This run uses the IHP SG13G2 PDK with a modified .lib file. The gates' delay, capacitance and power values were changed, so the results differ from those of the original IHP SG13G2. The other PDK files (.lef, .gds, wire RC) are unchanged.

**config.mk**
```make
export PLATFORM = ihp-sg13g2
export DESIGN_NAME = leve1_csr_exec
export DESIGN_NICKNAME = d
export VERILOG_FILES = /design/src/rtl/leve1_csr_exec.sv
export SDC_FILE = /design/constraint.sdc
export NUM_CORES = 1
export LEC_CHECK = 0
export BUFFER_PORTS_ARGS = -buffer_cell sg13g2_buf_2
export CAP_MARGIN = 40
export CORE_ASPECT_RATIO = 1.4
export CORE_MARGIN = 20
export CORE_UTILIZATION = 48
export CTS_BUF_LIST = sg13g2_buf_8
export DETAILED_ROUTE_END_ITERATION = 12
export HOLD_SLACK_MARGIN = 0.12
export LIB_FILES = /design/modified/sg13g2_stdcell_typ_1p20V_25C.lib
export PLACE_DENSITY = 0.93
export SLEW_MARGIN = 20
export SYNTH_ARGS = -nofsm -noshare
export SYNTH_HDL_FRONTEND = slang
export SYNTH_SLANG_ARGS = --single-unit
```
**constraint.sdc**
```tcl
create_clock -name CLK -period 6.93 [get_ports CLK]
set_clock_uncertainty 0.2 [all_clocks]
set_input_delay 1.7325 -clock CLK [delete_from_list [all_inputs] [get_ports CLK]]
set_output_delay 1.7325 -clock CLK [all_outputs]
set_load 0.01 [all_outputs]
```
**src/rtl/leve1_csr_exec.sv**
```systemverilog
// rtl/leve1_csr_exec.sv - Zicsr execute-stage sequencer in front of the CSR register file.
// Optional LEVE1_CSR_CNTEN_CHECK_EN adds MCOUNTEREN gating of cycle/time/instret reads.

`ifndef CSR_NONE
`define CSR_NONE  2'b00
`endif
`ifndef CSR_WRITE
`define CSR_WRITE 2'b01
`endif
`ifndef CSR_SET
`define CSR_SET   2'b10
`endif
`ifndef CSR_CLEAR
`define CSR_CLEAR 2'b11
`endif

module leve1_csr_exec #(
    parameter int XLEN = 64
) (
    input  logic            CLK,
    input  logic            RST,
    input  logic            REQ_VALID,
    output logic            REQ_READY,
    input  logic [2:0]      REQ_FUNCT3,
    input  logic [11:0]     REQ_CSR,
    input  logic [4:0]      REQ_RS1_IDX,
    input  logic [XLEN-1:0] REQ_RS1_VAL,
    input  logic [4:0]      REQ_RD,
    input  logic [1:0]      REQ_MODE,
`ifdef LEVE1_CSR_CNTEN_CHECK_EN
    input  logic [2:0]      MCOUNTEREN,
`endif
    output logic [11:0]     CSR_RA,
    input  logic [XLEN-1:0] CSR_RD,
    output logic [1:0]      CSR_WCMD,
    output logic [11:0]     CSR_WA,
    output logic [XLEN-1:0] CSR_WD,
    output logic            RSP_VALID,
    input  logic            RSP_READY,
    output logic            WB_EN,
    output logic [4:0]      WB_RD,
    output logic [XLEN-1:0] WB_DATA,
    output logic            EXC_VALID,
    output logic [XLEN-1:0] EXC_CAUSE,
    output logic [XLEN-1:0] EXC_TVAL,
    output logic            RETIRE
);

    typedef enum logic [1:0] {
        S_IDLE  = 2'd0,
        S_READ  = 2'd1,
        S_WRITE = 2'd2,
        S_RESP  = 2'd3
    } state_t;

    state_t            state_q, state_d;
    logic [11:0]       addr_q, addr_d;
    logic [XLEN-1:0]   operand_q, operand_d;
    logic [4:0]        rd_q, rd_d;
    logic [1:0]        cmd_q, cmd_d;
    logic              illegal_q, illegal_d;
    logic [XLEN-1:0]   wb_data_q, wb_data_d;

    logic              req_do_write;
    logic [1:0]        req_cmd;
    logic [XLEN-1:0]   req_operand;
    logic              bad_funct3;
    logic              priv_fail;
    logic              ro_fail;
    logic              cnt_fail;
    logic              req_illegal;

    // Decode of the offered op; only consumed on the accepting cycle.
    always_comb begin
        req_operand  = REQ_FUNCT3[2] ? {{(XLEN-5){1'b0}}, REQ_RS1_IDX} : REQ_RS1_VAL;
        req_do_write = (REQ_FUNCT3[1:0] == 2'b01) || (REQ_RS1_IDX != 5'd0);
        unique case (REQ_FUNCT3[1:0])
            2'b01:   req_cmd = `CSR_WRITE;
            2'b10:   req_cmd = `CSR_SET;
            2'b11:   req_cmd = `CSR_CLEAR;
            default: req_cmd = `CSR_NONE;
        endcase
        bad_funct3 = (REQ_FUNCT3[1:0] == 2'b00);
        priv_fail  = (REQ_CSR[9:8] > REQ_MODE);
        ro_fail    = (REQ_CSR[11:10] == 2'b11) && req_do_write;
`ifdef LEVE1_CSR_CNTEN_CHECK_EN
        cnt_fail   = (REQ_CSR[11:2] == 10'h300) && (REQ_CSR[1:0] != 2'b11) &&
                     (REQ_MODE != 2'b11) && !MCOUNTEREN[REQ_CSR[1:0]];
`else
        cnt_fail   = 1'b0;
`endif
        req_illegal = bad_funct3 || priv_fail || ro_fail || cnt_fail;
    end

    always_comb begin
        state_d   = state_q;
        addr_d    = addr_q;
        operand_d = operand_q;
        rd_d      = rd_q;
        cmd_d     = cmd_q;
        illegal_d = illegal_q;
        wb_data_d = wb_data_q;
        unique case (state_q)
            S_IDLE: begin
                if (REQ_VALID) begin
                    addr_d    = REQ_CSR;
                    operand_d = req_operand;
                    rd_d      = REQ_RD;
                    cmd_d     = req_do_write ? req_cmd : `CSR_NONE;
                    illegal_d = req_illegal;
                    state_d   = req_illegal ? S_RESP : S_READ;
                end
            end
            S_READ: begin
                wb_data_d = CSR_RD;
                state_d   = S_WRITE;
            end
            S_WRITE: begin
                state_d = S_RESP;
            end
            S_RESP: begin
                if (RSP_READY) begin
                    state_d = S_IDLE;
                end
            end
            default: state_d = S_IDLE;
        endcase
    end

    always_ff @(posedge CLK or posedge RST) begin
        if (RST) begin
            state_q   <= S_IDLE;
            addr_q    <= 12'd0;
            operand_q <= '0;
            rd_q      <= 5'd0;
            cmd_q     <= `CSR_NONE;
            illegal_q <= 1'b0;
            wb_data_q <= '0;
        end else begin
            state_q   <= state_d;
            addr_q    <= addr_d;
            operand_q <= operand_d;
            rd_q      <= rd_d;
            cmd_q     <= cmd_d;
            illegal_q <= illegal_d;
            wb_data_q <= wb_data_d;
        end
    end

    // Every output is a function of state, so reset or an abort leaves them all quiet.
    always_comb begin
        REQ_READY = (state_q == S_IDLE);
        CSR_RA    = 12'd0;
        CSR_WCMD  = `CSR_NONE;
        CSR_WA    = 12'd0;
        CSR_WD    = '0;
        RSP_VALID = 1'b0;
        WB_EN     = 1'b0;
        WB_RD     = 5'd0;
        WB_DATA   = '0;
        EXC_VALID = 1'b0;
        EXC_CAUSE = '0;
        EXC_TVAL  = '0;
        RETIRE    = 1'b0;
        unique case (state_q)
            S_READ: begin
                CSR_RA = addr_q;
            end
            S_WRITE: begin
                CSR_WCMD = cmd_q;
                CSR_WA   = addr_q;
                CSR_WD   = operand_q;
            end
            S_RESP: begin
                RSP_VALID = 1'b1;
                WB_RD     = rd_q;
                if (illegal_q) begin
                    EXC_VALID = 1'b1;
                    EXC_CAUSE = XLEN'(2);
                    EXC_TVAL  = {{(XLEN-12){1'b0}}, addr_q};
                end else begin
                    WB_EN   = (rd_q != 5'd0);
                    WB_DATA = wb_data_q;
                    RETIRE  = RSP_READY;
                end
            end
            default: ;
        endcase
    end

endmodule

```
**ihp-sg13g2_excerpts/config.mk**
```make
# Some lines of ihp-sg13g2/config.mk
# A value set with ?= is a default, which the design's own settings replace.
export DONT_USE_CELLS += \
sg13g2_lgcp_1 \
sg13g2_sighold \
sg13g2_slgcp_1 \
sg13g2_dfrbp_2
export IO_PLACER_V ?= Metal2
export IO_PLACER_H ?= Metal3
export CORE_MARGIN ?= 17.5
export PLACE_DENSITY ?= 0.65
export MIN_ROUTING_LAYER    ?= Metal2
export MAX_ROUTING_LAYER    ?= Metal5
```
**ihp-sg13g2_excerpts/tech.lef**
```lef
# Some lines of ihp-sg13g2/lef/sg13g2_tech.lef
LAYER Metal2
  TYPE ROUTING ;
  DIRECTION VERTICAL ;
  PITCH 0.48 ;
  WIDTH 0.20 ;
END Metal2
LAYER Metal3
  TYPE ROUTING ;
  DIRECTION HORIZONTAL ;
  PITCH 0.42 ;
  WIDTH 0.20 ;
END Metal3
LAYER Metal4
  TYPE ROUTING ;
  DIRECTION VERTICAL ;
  PITCH 0.48 ;
  WIDTH 0.20 ;
END Metal4
LAYER Metal5
  TYPE ROUTING ;
  DIRECTION HORIZONTAL ;
  PITCH 0.42 ;
  WIDTH 0.20 ;
END Metal5
# Some lines of ihp-sg13g2/lef/sg13g2_stdcell.lef
SITE CoreSite
  CLASS CORE ;
  SIZE 0.48 BY 3.78 ;
END CoreSite
```
**ihp-sg13g2_excerpts/setRC.tcl**
```tcl
# Some lines of ihp-sg13g2/setRC.tcl
# Resistance in kohm and capacitance in pF, per um of wire. Final timing uses extracted values instead.
set_layer_rc -layer Metal2 -resistance 2.53519E-03 -capacitance 1.69121E-04
set_layer_rc -layer Metal3 -resistance 1.54329E-03 -capacitance 1.82832E-04
set_layer_rc -layer Metal4 -resistance 6.31424E-04 -capacitance 1.66454E-04
set_layer_rc -layer Metal5 -resistance 6.84051E-04 -capacitance 8.57431E-05
set_wire_rc -signal -resistance 2.07259E-03 -capacitance 1.73072E-04
set_wire_rc -clock -resistance 2.48603E-03 -capacitance 1.44812E-04
```
**ihp-sg13g2_excerpts/modified/cells.lib**
```liberty
/* modified .lib: these are not the original PDK's values */
/* Excerpt of the modified library that the flow read. Cells: for some kinds of gate, the type with
   the most total area after synthesis of the first run. It also covers part of the worst setup path
   after layout of the first run. Delay tables are given for some arcs of that path, cut to the rows
   and columns near its slews and loads. The other tables are samples, cut to their first index
   points. Everything else is left out. */
/* /design/modified/sg13g2_stdcell_typ_1p20V_25C.lib (modified) */
library (sg13g2_stdcell_typ_1p20V_25C) {
  delay_model : table_lookup;
  capacitive_load_unit (1,pf);
  leakage_power_unit : "1pW";
  time_unit : "1ns";
  voltage_unit : "1V";
  nom_voltage : 1.2;
  power_lut_template (POWER_7x7ds1) {
    variable_1 : input_transition_time;
    variable_2 : total_output_net_capacitance;
  }
  lu_table_template (TIMING_DELAY_7x7ds1) {
    variable_1 : input_net_transition;
    variable_2 : total_output_net_capacitance;
  }
  power_lut_template (passive_POWER_7x1ds1) {
    variable_1 : input_transition_time;
  }
  cell (sg13g2_a21oi_1) {
    area : 9.072;
    cell_leakage_power : 163.702;
    pin (Y) {
      direction : "output";
      function : "!((A1*A2)+B1)";
      timing () {
        related_pin : "A1";
        timing_sense : negative_unate;
        timing_type : combinational;
        cell_rise (TIMING_DELAY_7x7ds1) {
          index_1 ("0.0186, 0.0966");
          index_2 ("0.001, 0.0234, 0.039");
          values ( \
            "0.0774018, 0.29486, 0.443414", \
            "0.119869, 0.348417, 0.497671" \
          );
        }
      }
    }
    pin (A1) {
      direction : "input";
      capacitance : 0.0044606;
    }
    pin (A2) {
      direction : "input";
      capacitance : 0.00451325;
    }
    pin (B1) {
      direction : "input";
      capacitance : 0.00425987;
    }
  }
  cell (sg13g2_and2_1) {
    area : 9.072;
    cell_leakage_power : 320.631;
    pin (X) {
      direction : "output";
      function : "(A*B)";
      internal_power () {
        related_pin : "B";
        rise_power (POWER_7x7ds1) {
          index_1 ("0.0186, 0.0966, 0.174");
          index_2 ("0.001, 0.0234, 0.039");
          values ( \
            "0.00913822, 0.00960888, 0.00961163", \
            "0.00884992, 0.00927124, 0.0093839", \
            "0.0087974, 0.00914861, 0.00918926" \
          );
        }
      }
    }
    pin (A) {
      direction : "input";
      capacitance : 0.00378841;
    }
    pin (B) {
      direction : "input";
      capacitance : 0.00377882;
    }
  }
  cell (sg13g2_and2_2) {
    area : 10.8864;
    pin (X) {
      direction : "output";
      function : "(A*B)";
      timing () {
        related_pin : "B";
        timing_sense : positive_unate;
        timing_type : combinational;
        cell_rise (TIMING_DELAY_7x7ds1) {
          index_1 ("0.0186, 0.0966, 0.174, 0.3294");
          index_2 ("0.001, 0.0468");
          values ( \
            "0.10193, 0.193777", \
            "0.141583, 0.234263", \
            "0.170637, 0.265388", \
            "0.21432, 0.313426" \
          );
        }
      }
    }
    pin (A) {
      direction : "input";
      capacitance : 0.00378257;
    }
    pin (B) {
      direction : "input";
      capacitance : 0.0038043;
    }
  }
  cell (sg13g2_buf_1) {
    area : 7.2576;
    cell_leakage_power : 188.642;
    pin (X) {
      direction : "output";
      function : "A";
      timing () {
        related_pin : "A";
        timing_sense : positive_unate;
        timing_type : combinational;
        cell_rise (TIMING_DELAY_7x7ds1) {
          index_1 ("0.0186, 0.0966, 0.174, 0.3294, 0.6408");
          index_2 ("0.0234, 0.039, 0.0648, 0.108");
          values ( \
            "0.166054, 0.228803, 0.332379, 0.505395", \
            "0.214888, 0.27774, 0.381154, 0.554435", \
            "0.245922, 0.308654, 0.412242, 0.585291", \
            "0.291894, 0.354508, 0.457628, 0.630474", \
            "0.358572, 0.420648, 0.523637, 0.695841" \
          );
        }
      }
    }
    pin (A) {
      direction : "input";
      capacitance : 0.00289714;
    }
  }
  cell (sg13g2_buf_2) {
    area : 9.072;
    pin (X) {
      direction : "output";
      function : "A";
      timing () {
        related_pin : "A";
        timing_sense : positive_unate;
        timing_type : combinational;
        cell_rise (TIMING_DELAY_7x7ds1) {
          index_1 ("0.0186, 0.0966");
          index_2 ("0.001, 0.0468");
          values ( \
            "0.0807384, 0.181731", \
            "0.134652, 0.237201" \
          );
        }
      }
    }
    pin (A) {
      direction : "input";
      capacitance : 0.00335265;
    }
  }
  cell (sg13g2_dfrbpq_1) {
    area : 48.9888;
    cell_leakage_power : 1174.19;
    pin (Q) {
      direction : "output";
      function : "IQ";
      timing () {
        related_pin : "CLK";
        timing_sense : non_unate;
        timing_type : rising_edge;
        cell_rise (TIMING_DELAY_7x7ds1) {
          index_1 ("0.0186, 0.0966, 0.174");
          index_2 ("0.001, 0.0234, 0.039");
          values ( \
            "0.239157, 0.338981, 0.405254", \
            "0.296641, 0.397344, 0.463795", \
            "0.335915, 0.436433, 0.502867" \
          );
        }
      }
    }
    pin (CLK) {
      direction : "input";
      capacitance : 0.00368367;
      internal_power () {
        rise_power (passive_POWER_7x1ds1) {
          index_1 ("0.0186, 0.0966");
          values ( \
            "0.0102735, 0.00991427" \
          );
        }
      }
    }
    pin (D) {
      direction : "input";
      capacitance : 0.00188809;
    }
    pin (RESET_B) {
      direction : "input";
      capacitance : 0.00676526;
    }
    ff (IQ,IQN) {
      clear : "RESET_B'";
      clocked_on : "CLK";
      next_state : "D";
    }
  }
  cell (sg13g2_inv_1) {
    area : 5.4432;
    cell_leakage_power : 70.5636;
    pin (Y) {
      direction : "output";
      function : "!(A)";
      timing () {
        related_pin : "A";
        timing_sense : negative_unate;
        timing_type : combinational;
        cell_rise (TIMING_DELAY_7x7ds1) {
          index_1 ("0.0186, 0.0966, 0.174");
          index_2 ("0.001, 0.0234");
          values ( \
            "0.0230325, 0.0950845", \
            "0.0446134, 0.142664", \
            "0.0553944, 0.180354" \
          );
        }
      }
    }
    pin (A) {
      direction : "input";
      capacitance : 0.00355564;
    }
  }
  cell (sg13g2_mux2_1) {
    area : 18.144;
    cell_leakage_power : 458.191;
    pin (X) {
      direction : "output";
      function : "(!S*A0)+(S*A1)";
      timing () {
        related_pin : "A0";
        timing_sense : positive_unate;
        timing_type : combinational;
        cell_rise (TIMING_DELAY_7x7ds1) {
          index_1 ("0.0186, 0.0966");
          index_2 ("0.001, 0.0234, 0.039");
          values ( \
            "0.0940926, 0.1782, 0.231068", \
            "0.136389, 0.220893, 0.273875" \
          );
        }
      }
      internal_power () {
        related_pin : "S";
        rise_power (POWER_7x7ds1) {
          index_1 ("0.0186, 0.0966");
          index_2 ("0.001, 0.0234, 0.039");
          values ( \
            "0.0123444, 0.012862, 0.0128994", \
            "0.0122202, 0.0127116, 0.012791" \
          );
        }
      }
    }
    pin (A0) {
      direction : "input";
      capacitance : 0.00291958;
    }
    pin (A1) {
      direction : "input";
      capacitance : 0.00302884;
    }
    pin (S) {
      direction : "input";
      capacitance : 0.00530283;
    }
  }
  cell (sg13g2_nand2b_1) {
    area : 9.072;
    cell_leakage_power : 234.085;
    pin (Y) {
      direction : "output";
      function : "!(!A_N*B)";
      timing () {
        related_pin : "A_N";
        timing_sense : positive_unate;
        timing_type : combinational;
        cell_rise (TIMING_DELAY_7x7ds1) {
          index_1 ("0.0186, 0.0966, 0.174");
          index_2 ("0.001, 0.0234, 0.039");
          values ( \
            "0.0718841, 0.162237, 0.222296", \
            "0.117909, 0.209049, 0.269366", \
            "0.146935, 0.23891, 0.299132" \
          );
        }
      }
    }
    pin (A_N) {
      direction : "input";
      capacitance : 0.00219734;
    }
    pin (B) {
      direction : "input";
      capacitance : 0.00296486;
    }
  }
  cell (sg13g2_nor2b_1) {
    area : 9.072;
    cell_leakage_power : 306.106;
    pin (Y) {
      direction : "output";
      function : "!(A+!B_N)";
      timing () {
        related_pin : "A";
        timing_sense : negative_unate;
        timing_type : combinational;
        cell_rise (TIMING_DELAY_7x7ds1) {
          index_1 ("0.0186, 0.0966");
          index_2 ("0.001, 0.0234, 0.039");
          values ( \
            "0.0420332, 0.200025, 0.307325", \
            "0.0693224, 0.241998, 0.349435" \
          );
        }
      }
    }
    pin (A) {
      direction : "input";
      capacitance : 0.00295271;
    }
    pin (B_N) {
      direction : "input";
      capacitance : 0.00228859;
    }
  }
  cell (sg13g2_o21ai_1) {
    area : 9.072;
    cell_leakage_power : 253.28;
    pin (Y) {
      direction : "output";
      function : "!((A1+A2)*B1)";
      timing () {
        related_pin : "A1";
        timing_sense : negative_unate;
        timing_type : combinational;
        cell_rise (TIMING_DELAY_7x7ds1) {
          index_1 ("0.0186, 0.0966, 0.174");
          index_2 ("0.001, 0.0234");
          values ( \
            "0.0855571, 0.286243", \
            "0.122046, 0.327721", \
            "0.145772, 0.363219" \
          );
        }
      }
    }
    pin (A1) {
      direction : "input";
      capacitance : 0.00451788;
    }
    pin (A2) {
      direction : "input";
      capacitance : 0.0044764;
    }
    pin (B1) {
      direction : "input";
      capacitance : 0.0043009;
    }
  }
  cell (sg13g2_or4_1) {
    area : 14.5152;
    cell_leakage_power : 228.361;
    pin (X) {
      direction : "output";
      function : "(A+B+C+D)";
      timing () {
        related_pin : "A";
        timing_sense : positive_unate;
        timing_type : combinational;
        cell_rise (TIMING_DELAY_7x7ds1) {
          index_1 ("0.0186, 0.0966, 0.174");
          index_2 ("0.001, 0.0234, 0.039");
          values ( \
            "0.0736295, 0.149538, 0.1977", \
            "0.120587, 0.196329, 0.244507", \
            "0.153035, 0.230123, 0.278125" \
          );
        }
      }
    }
    pin (A) {
      direction : "input";
      capacitance : 0.00320893;
    }
    pin (B) {
      direction : "input";
      capacitance : 0.00309647;
    }
    pin (C) {
      direction : "input";
      capacitance : 0.00305584;
    }
    pin (D) {
      direction : "input";
      capacitance : 0.00295404;
    }
  }
  cell (sg13g2_tielo) {
    area : 7.2576;
    cell_leakage_power : 136.521;
    pin (L_LO) {
      direction : "output";
      function : "0";
    }
  }
}
```
Results with the modified .lib:
# After elaboration in Yosys (flattened, before gate mapping)
# Cells that the tools add are included.
# Widths: inputs -> output; s select.
# totals
reg_bits,150
latch_bits,0
ramBits,0
romBits,0
in_bits,159
output_inout_bits,292
wordCells,52
n_memories,0
# op_classes
add_sub_neg,0
multipliers,0
div_mod_pow,0
order_cmp,1
eq_ne,9
shift,0
n_mux,25
bitwise,0
n_reduce_logical,10
# ops
cell,n
$mux 64,4
$mux 12,4
$mux 2,7
$eq 2x2->1 const B,5
$reduce_bool 5->1,2
$pmux 2 s4,1
$mux 1,7
$pmux 2 s3,1
$mux 5,1
$eq 2x1->1 const B,2
$logic_not 2->1,2
$ne 2x2->1 const B,2
$reduce_and 2->1,2
$logic_or 1x1->1,3
$gt 2x2->1,1
$logic_and 1x1->1,1

# Logic depth before layout (Yosys ltp)
# Gate-level depths: netlist of the first run.
# depth
ltp_word,7
mapped_depth,7

# Worst setup path after synthesis of the first run
# No wires, ideal clock.
# synth_path
path_type,input port to output port
startpoint,input port RSP_READY
endpoint,output port RETIRE
arrival_time_ns,1.834
required_time_ns,4.997
path_slack_ns,3.163
path_stages,1
n_path_buf,0
path_cell_list,and2_1
# synth_via
elab_chain_len,2
# synth_rtl
element,line_no,rtl
start: declaration,39,"input logic RSP_READY,"
$mux 1,177,if (illegal_q) begin
$mux 1,165,unique case (state_q)
end: declaration,46,output logic RETIRE
# No other way between the ends.

# Worst setup path after layout of the first run
# layout_path
startpoint,register state_q[1]
endpoint,output port WB_DATA[25]
# layout_via
elab_chain_len,2
# layout_rtl
element,line_no,rtl
start: declaration,56,"state_t state_q, state_d;"
start signal: assignment,140,state_q <= state_d;
$eq 2x2->1,165,
$mux 64,165,
end: declaration,42,"output logic [XLEN-1:0] WB_DATA,"
# No other way between the ends.

# The excerpt's cells in the synthesized netlist of the first run
# synth_cell_usage
lib_cell,n,area_um2
dfrbpq_1,150,7348.3
and2_1,174,1578.5
mux2_1,80,1451.5
buf_1,122,885.4
o21ai_1,70,635.0
nand2b_1,63,571.5
buf_2,12,108.9
nor2b_1,7,63.5
a21oi_1,6,54.4
and2_2,2,21.8
inv_1,4,21.8
or4_1,1,14.5
tielo,1,7.3
other types (12),114,1533.1
all cells,806,14295.6

# Worst setup path after layout of the first run, arc by arc
# Extracted parasitics: loads include the wires, and delays are computed at the effective capacitance, not at the whole load.
# layout_launch
path_type,flip-flop to output port
launch_clk_at_ns,0.4910
# layout_arcs
lib_cell,arc,edges,wire_delay_in_ns,input_slew_ns,output_load_pF,cell_delay_ns,out_arrival_ns
dfrbpq_1,CLK -> Q,rise -> rise,0.0000,0.0409,0.0274,0.3728,0.8638
and2_2,B -> X,rise -> rise,0.0002,0.1791,0.0093,0.1892,1.0533
and2_2,B -> X,rise -> rise,0.0001,0.0498,0.0231,0.1621,1.2155
buf_1,A -> X,rise -> rise,0.0002,0.0748,0.0387,0.2623,1.4780
buf_1,A -> X,rise -> rise,0.0012,0.2345,0.0343,0.3074,1.7866
buf_1,A -> X,rise -> rise,0.0002,0.2101,0.0329,0.2947,2.0814
buf_1,A -> X,rise -> rise,0.0002,0.2022,0.0440,0.3365,2.4181
and2_1,B -> X,rise -> rise,0.0008,0.2658,0.0073,0.1902,2.6091
buf_2,A -> X,rise -> rise,0.0001,0.0555,0.0160,0.1395,2.7487
# layout_path_end
arrival_time_ns,2.7489
required_time_ns,4.9975
path_slack_ns,2.2486

Results with the modified .lib:
==> flow_summary.ini, run 1 <==
[run_status]
status = finished, violations left
violations = max-fanout violations

[clock_network]
clk_path_buf_depth = 3
cts_root_buffer = buf_8
htreeDepth = 5
post-cts-setup-buffers = 0
cts.sinks = 150
cts_made_buffers = 49
clock_latency_ps = 490
cts.reportedPaths.clkPinSlew_ps = 50
holdBufCountCts = 0
cts_tree = done
cts-resized-gates = 0

[floorplan]
tap_cells = 0
core_area_mm2 = 0.02914
io_pins = 451
die_area_mm2 = 0.04538
die_h_um = 244.2
start_util = 0.4906
num_rows = 53
die_w_um = 185.9

[timing]
max_slew_margin = 0.8369
min_period_ps = 4681
final_hold_viol_count = 0
fmax_mhz = 213.6
tightest_slew_ps = 408.9
rsz0062_at_grt = false
drv_fanout = 1
setup_violations = 0
slew_viol_final = 0
setup_tns_ps = 0
min_period_over_period = 0.6755

[final_layout]
area_growth_pct = 27.15
fin_util = 0.6238
drive_above_1_share = 0.3146
final_cells = 1243
nets = 1394
antenna_cells = 0

[place]
routabilityCongestion = 0.6426
numPortBuffers = 335
dpl.hpwl_um = 29840
dp_cells = 1184

[setup_path]
crit_chain = and2_2, and2_2, buf_1, buf_1, buf_1, buf_1, and2_1, buf_2
reg2reg_from = state_q[1]
crit_end = WB_DATA[25]
worst_path_most_repeated_cell = buf_1
crit_start = state_q[1]
crit_path_top_delay_cell = dfrbpq_1
crit_path_start_kind = register
crit_type = reg -> out
cp_max_fo = 7
timing.rr.end = operand_q[58]
reg2reg_slack_ps = 4320
r2r_cells = 8
crit_arrival_ps = 2750
worst_ep_required_time_ps = 5000
cpPeakStageDelay_ps = 370
end_kind = primary output

[route]
firstDrtPassIters = 4
routedWlPerCell_um = 28.79
wirelength_metal2_um = 18560
dr_total_vias = 6320
drc_errors = 0
postRouteAntennaNets = 0
via_per_inst = 5.084
dr_wl_metal3_um = 16500
drt_iter0_drc = 256
dr_wl_metal4_um = 729
drt-total-wl_um = 35790

[logic_synthesis]
synthDistinctLibCells = 25
ys_top_cells_by_count = 174 x and2_1, 150 x dfrbpq_1, 122 x buf_1
yosysTopAreaCellShare = 0.5140
synth_seq_area_share = 0.5140
synth.avg_cell_area_um2 = 17.74
synth_top_area_cell = dfrbpq_1
yosysMostFrequentCell = and2_1
muxShareOfSynthArea = 0.1015
synthSimpleGateAreaFrac = 0.1989
synth_comb_area_leader = simple AND/OR/NAND/NOR gates
synthCells = 806
synth_compound_area_frac = 0.05000
synth_top_cells_by_area = dfrbpq_1 51%, and2_1 11%, mux2_1 10%, buf_1 6.2%, o21ai_1 4.4%
ys_ff_latch = 150
synthXorXnorAreaFrac = 0
synthFlopType = dfrbpq_1
synth_area_mm2 = 0.01430
ys.warnings.count = 1

[power]
powerDensity_mw_per_mm2 = 201.9
peakVddDrop_uv = 1517
total_leakage_power_nw = 1879

[global_route]
grt_pass1_wl_um = 51470
track_usage = 0.1025
antenna_found_initial = 0
grt_pass1_vias = 6622
globalRoute.totalOverflow = 0
grt_max_degree = 17

[job]
maxCapViolations = 0

[min_path]
min_path_type = reg -> reg
==> worst max-delay path, delay by kind of cell (launching register included) <==
kind,cells,cell delay (ps)
and+or+nand+nor,3,540
buffers and inverters,5,1340
DFF,1,370
==> routing by layer <==
| metal | vias up | track usage | share of wire |
|---|---|---|---|
| Metal3 | 121 | 0.1660 | 0.46 |
| Metal4 | 0 | 0 | 0.020 |
| Metal1 | 3350 | - | - |
| Metal5 | - | 0 | 0 |
| Metal2 | 2849 | 0.2534 | 0.52 |
==> power breakdown <==
group | switching (mW) | internal, mW | total [mW]
Combinational | 0.500 | 0.558 | 1.06
Clock | 0.331 | 0.553 | 0.886
Sequential | 0.162 | 1.56 | 1.73
Total | 0.993 | 2.68 | 3.67
==> state kept, by name, indices dropped and copies added, names as in the netlist <==
register and cells:
operand_q 64, addr_q 12, illegal_q 1, rd_q 5, cmd_q 2, wb_data_q 64, state_q 2
==> layout make-up <==
type,count,area (um2)
Fill cell,1390,10960
Sequential cell,150,7348
Multi-Input combinational cell,482,5010
Timing Repair Buffer,433,3752
Clock buffer,49,1156
Tie cell,115,834.6
Clock inverter,10,54.43
Inverter,4,21.77
==> through the flow <==
| stage | hold slack (ps) | setup WS (ps) | cell area (um2) | power, mW |
|---|---|---|---|---|
| after global placement | 234.6 | 2914 | 16970 | 2.761 |
| final | 255.8 | 2249 | 18180 | 3.670 |
| after floorplan | 219.4 | 564.6 | 15120 | 2.532 |
| after detailed placement | 241.2 | 2807 | 16970 | 2.790 |
| after global routing | 284.3 | 1995 | 18180 | 3.836 |
| after CTS | 260.0 | 2223 | 18180 | 3.683 |
==> how the worst min path moves through the flow <==
stage | start | to | slack (ps) | cells past startpoint
after CTS | operand_q[63] | operand_q[63] | 260 | 2
after global routing | operand_q[32] | operand_q[32] | 280 | 2
after detailed placement | operand_q[16] | operand_q[16] | 240 | 2
after global placement | operand_q[45] | operand_q[45] | 230 | 2
after floorplan | cmd_q[1] | cmd_q[1] | 220 | 2
final | operand_q[16] | operand_q[16] | 260 | 2
==> placed cells by master (no fill, tap or decap) <==
cell	n
a21oi_1	6
a221oi_1	1
a22oi_1	1
and2_1	174
and2_2	2
buf_1	97
buf_2	336
buf_8	49
dfrbpq_1	150
inv_1	14
mux2_1	80
nand2_1	68
nand2_2	1
nand2b_1	63
nor2_1	4
nor2_2	1
nor2b_1	7
nor3_2	1
nor4_1	1
nor4_2	1
o21ai_1	70
or4_1	1
tielo	115
==> kinds of logic after synthesis <==
logic type             after synthesis
AOI/OAI and AO/OA                   78
and+or+nand+nor                    324
other                                1
buffers and inverters              173
DFF                                150
muxes                               80
(Power assumes the default switching activity.)
==> inputs of run 2 (changes only) <==
CORE_UTILIZATION = 44   (was 48)
PLACE_DENSITY = 0.9   (was 0.93)
clock period = 3.9 ns   (was 6.93 ns; I/O delays follow)
Results with the modified .lib:
==> run 2 against run 1 <==
  * Routed wire length is 1.6% higher
  * Non-clock buffer count increased by 6
  * Critical path type unchanged
  * Sequential cell count is the same
  * Die area up 7.3%
  * Sequential power up 77%
  * The run still ends with max-fanout violations unresolved
==> flow_summary.ini, run 2 (synthesis results as in run 1) <==
[global_route]
grt_pass1_wl_um = 51850
track_usage = 0.09579
grt_pass1_vias = 6601
antenna_found_initial = 0
grt_max_degree = 17
globalRoute.totalOverflow = 0

[setup_path]
cp_max_fo = 8
crit_arrival_ps = 2340
crit_path_start_kind = register
worst_ep_required_time_ps = 2720
end_kind = primary output
crit_type = reg -> out

[min_path]
min_path_type = reg -> reg

[floorplan]
die_h_um = 253.3
tap_cells = 0
die_area_mm2 = 0.04871
num_rows = 55
io_pins = 451
die_w_um = 192.3
start_util = 0.4519
core_area_mm2 = 0.03163

[place]
pre_cts_slack_ps = 827.1
routabilityCongestion = 0.6314
numPortBuffers = 335
dpl.hpwl_um = 30580

[timing]
setup_ws_ps = 388.6
drv_fanout = 1
min_period_ps = 3511
rsz0062_at_grt = false
final_hold_viol_count = 0
setup_violations = 0
min_period_over_period = 0.9004
setup_tns_ps = 0
max_slew_margin = 0.7859
slew_viol_final = 0
tightest_slew_ps = 536.7
fmax_mhz = 284.8

[route]
postRouteAntennaNets = 0
firstDrtPassIters = 4
drc_errors = 0
dr_total_vias = 6315
via_per_inst = 5.056
routedWlPerCell_um = 29.13
drt-total-wl_um = 36380
drt_iter0_drc = 233

[clock_network]
cts_tree = done
clk_path_buf_depth = 3
cts.sinks = 150
cts.reportedPaths.clkPinSlew_ps = 40
htreeDepth = 5
cts_made_buffers = 49
clock_latency_ps = 490
holdBufCountCts = 0
post-cts-setup-buffers = 0
cts_root_buffer = buf_8
cts-resized-gates = 0

[final_layout]
fillCellCount = 1634
nets = 1400
final_common_cell = buf_2
area_growth_pct = 27.74
antenna_cells = 0
mostFrequentLayoutCells = 340 x buf_2, 174 x and2_1, 150 x dfrbpq_1
largestRegisters = operand_q x64, wb_data_q x64, addr_q x12
drive_above_1_share = 0.3187

[run_status]
violations = max-fanout violations
status = finished, violations left

[power]
total_leakage_power_nw = 2216
peakVddDrop_uv = 3857
power_mw = 6.544
powerDensity_mw_per_mm2 = 358.4

[job]
maxCapViolations = 0
-- run 2: cell count changes in the layout (fill, tap and decap cells not counted) --
cell / change
buf_2: +4
inv_2: +1
buf_8: +2
inv_1: -1
-- run 2: layout make-up --
cell class                      count  area, um2  share of cell area
Sequential cell                   150       7348              0.4024
Multi-Input combinational cell    482       5010              0.2743
Timing Repair Buffer              439       3836              0.2100
Clock buffer                       49       1156             0.06329
Tie cell                          115      834.6             0.04570
Clock inverter                     10      54.43            0.002981
Inverter                            4      23.59            0.001292
-- run 2: per-stage QoR --
stage | hold WS (ps) | instance area, um2 | std cells | util
after floorplan | 219.4 | 15120 | 920 | -
after global placement | 235.5 | 17050 | 1190 | 0.5390
after detailed placement | 241.7 | 17050 | 1190 | 0.5390
after CTS | 259.1 | 18260 | 1249 | 0.5773
after global routing | 278.5 | 18260 | 1249 | 0.5773
final | 259.3 | 18260 | 1249 | 0.5773
-- run 2: worst paths after layout --
path                                    start             to  slack, ps  cells after the start
worst max-delay path               state_q[1]      CSR_WA[2]        390                      5
worst min-delay path            operand_q[36]  operand_q[36]        260                      2
worst max register to register     state_q[0]  wb_data_q[15]       1290                      6
worst min register to register  operand_q[36]  operand_q[36]        260                      2
max in group asynchronous                 RST  operand_q[38]       1740                      5
min in group asynchronous                 RST  wb_data_q[34]        860                      3
-- run 2: per-layer routing --
metal | global-route usage | wire (um) | vias up
Metal1 | - | - | 3352
Metal2 | 0.2343 | 19090 | 2867
Metal3 | 0.1543 | 16560 | 96
Metal4 | 0.002244 | 731 | 0
Metal5 | 0 | 0 | -
-- run 2: worst max-delay path, stage by stage (launching register included) --
cell and delay, ps:
dfrbpq_1 360, nor2b_1 510, buf_2 350, buf_1 300, and2_1 180, buf_2 130
-- run 2: where the power goes --
part | internal (mW) | switching (mW)
clock network | 0.983 | 0.588
registers | 2.78 | 0.279
logic | 1.01 | 0.902
==> inputs of run 3 (changes only) <==
CAP_MARGIN = 20   (was 40)
SETUP_SLACK_MARGIN = 0.4   (was not set)
Results with the modified .lib:
==> run 3 against run 2 <==
  * The run still ends with max-fanout violations unresolved
  * Routed wire length rose by 2.6%
  * Maximum frequency rose by 6.3%
  * Sequential cell count did not move
  * Design area barely moved
  * Via count rose by 0.51%
  * Sequential power barely moved
  * Sequential share of layout area barely moved
  * Setup slack improved by 210 ps
  * Clock power barely moved
  * Core utilization barely moved
  * Critical path type unchanged
==> flow_summary.ini, run 3 (synthesis results as in run 1) <==
[run_status]
status = finished, violations left
violations = max-fanout violations

[timing]
slew_viol_final = 0
min_period_ps = 3304
min_period_over_period = 0.8471
setup_violations = 0
max_slew_margin = 0.7870
rsz0062_at_grt = false
fmax_mhz = 302.7
drv_fanout = 1
setup_tns_ps = 0
final_hold_viol_count = 0
tightest_slew_ps = 534.0

[floorplan]
tap_cells = 0
io_pins = 451
num_rows = 55
core_area_mm2 = 0.03163
start_util = 0.4519
die_w_um = 192.3
die_area_mm2 = 0.04871
die_h_um = 253.3

[final_layout]
final_common_cell = buf_2
area_growth_pct = 27.67
fillCellCount = 1628
drive_above_1_share = 0.3299
fin_area_mm2 = 0.01825
nets = 1397
mostFrequentLayoutCells = 349 x buf_2, 173 x and2_1, 148 x dfrbpq_1
largestRegisters = operand_q x64, wb_data_q x64, addr_q x12
antenna_cells = 0

[route]
postRouteAntennaNets = 0
drt-total-wl_um = 37320
firstDrtPassIters = 4
via_per_inst = 5.094
routedWlPerCell_um = 29.95
drt_iter0_drc = 324
drc_errors = 0
dr_total_vias = 6347

[setup_path]
worst_ep_required_time_ps = 2720
crit_arrival_ps = 2130
cpPeakStageDelay_ps = 340
crit_type = reg -> out
crit_chain = and2_2, buf_2, and2_2, buf_4, buf_2, and2_1, buf_2
crit_path_start_kind = register
end_kind = primary output
worst_path_most_repeated_cell = buf_2
crit_path_top_delay_cell = dfrbpq_2
cp_max_fo = 8

[power]
total_leakage_power_nw = 2220
switchingPower_mw = 1.774
pwr-share-clk = 0.238
power_frac_seq = 0.468
p_comb_frac = 0.294
sw_frac_of_total = 0.2708
peakVddDrop_uv = 5844
p_int_mw = 4.775
powerDensity_mw_per_mm2 = 359.0

[global_route]
grt_pass1_vias = 6591
grt_max_degree = 17
globalRoute.totalOverflow = 0
grt_pass1_wl_um = 53330
track_usage = 0.09945
antenna_found_initial = 0

[clock_network]
clock_latency_ps = 510
cts.reportedPaths.clkPinSlew_ps = 40
clk_path_buf_depth = 3
cts-resized-gates = 7
cts.sinks = 150
cts_root_buffer = buf_8
cts_made_buffers = 49
htreeDepth = 5
holdBufCountCts = 0
cts_tree = done
post-cts-setup-buffers = 0

[min_path]
min_path_type = reg -> reg

[place]
routabilityCongestion = 0.6349
dpl.hpwl_um = 31050
place_area_mm2 = 0.01701
numPortBuffers = 335

[job]
maxCapViolations = 0
[run 3: per-stage QoR]
step / util / worst slack, ps / cells / power, mW / hold WS [ps]
2_1_floorplan: - / 1326 / 920 / 4.474 / 219.4
3_3_place_gp: 0.5377 / 908.4 / 1187 / 4.914 / 236.5
3_5_place_dp: 0.5377 / 809.2 / 1187 / 4.977 / 241.5
4_1_cts: 0.5763 / 420.9 / 1246 / 6.569 / 259.0
5_1_grt: 0.5769 / 432.9 / 1246 / 6.854 / 276.9
6_report: 0.5769 / 596.2 / 1246 / 6.552 / 254.9
[run 3: area by class of cell]
| type | instances | area (um2) | area share |
|---|---|---|---|
| repair buffers | 436 | 3812 | 0.2089 |
| multi-input cells | 482 | 5015 | 0.2748 |
| clock inverters | 10 | 54.43 | 0.002982 |
| flip-flops and latches | 150 | 7352 | 0.4028 |
| inverters | 4 | 27.22 | 0.001491 |
| clock buffers | 49 | 1156 | 0.06333 |
| tie cells | 115 | 834.6 | 0.04573 |
[run 3: worst paths after layout]
kind | from | slack, ps | to | depth (start not counted)
hold reg to reg | operand_q[43] | 250 | operand_q[43] | 2
max in group asynchronous | RST | 1830 | operand_q[54] | 4
setup reg to reg | state_q[0] | 1010 | wb_data_q[62] | 7
setup / recovery | state_q[1] | 600 | WB_DATA[48] | 7
min in group asynchronous | RST | 670 | operand_q[24] | 2
hold / removal | operand_q[43] | 250 | operand_q[43] | 2
[run 3: layer usage]
metal   routed length, um  track usage
Metal3              16540       0.1564
Metal2              19790       0.2491
Metal4                990     0.001436
Metal5                  0            0
[run 3: power groups by stage]
| stage | sequential, mW | clock (mW) | combinational (mW) |
|---|---|---|---|
| global placement | 3.06 | 0 | 1.85 |
| CTS | 3.06 | 1.58 | 1.92 |
| global route | 3.11 | 1.66 | 2.08 |
| detailed placement | 3.08 | 0 | 1.89 |
| finish | 3.06 | 1.56 | 1.93 |
| floorplan | 2.99 | 0 | 1.49 |
[run 3: worst max-delay path, delay by kind of cell, from the launching register on]
family / cells / cell delay (ps)
buf+inv: 4 / 720
flops: 1 / 340
simple gates: 3 / 530
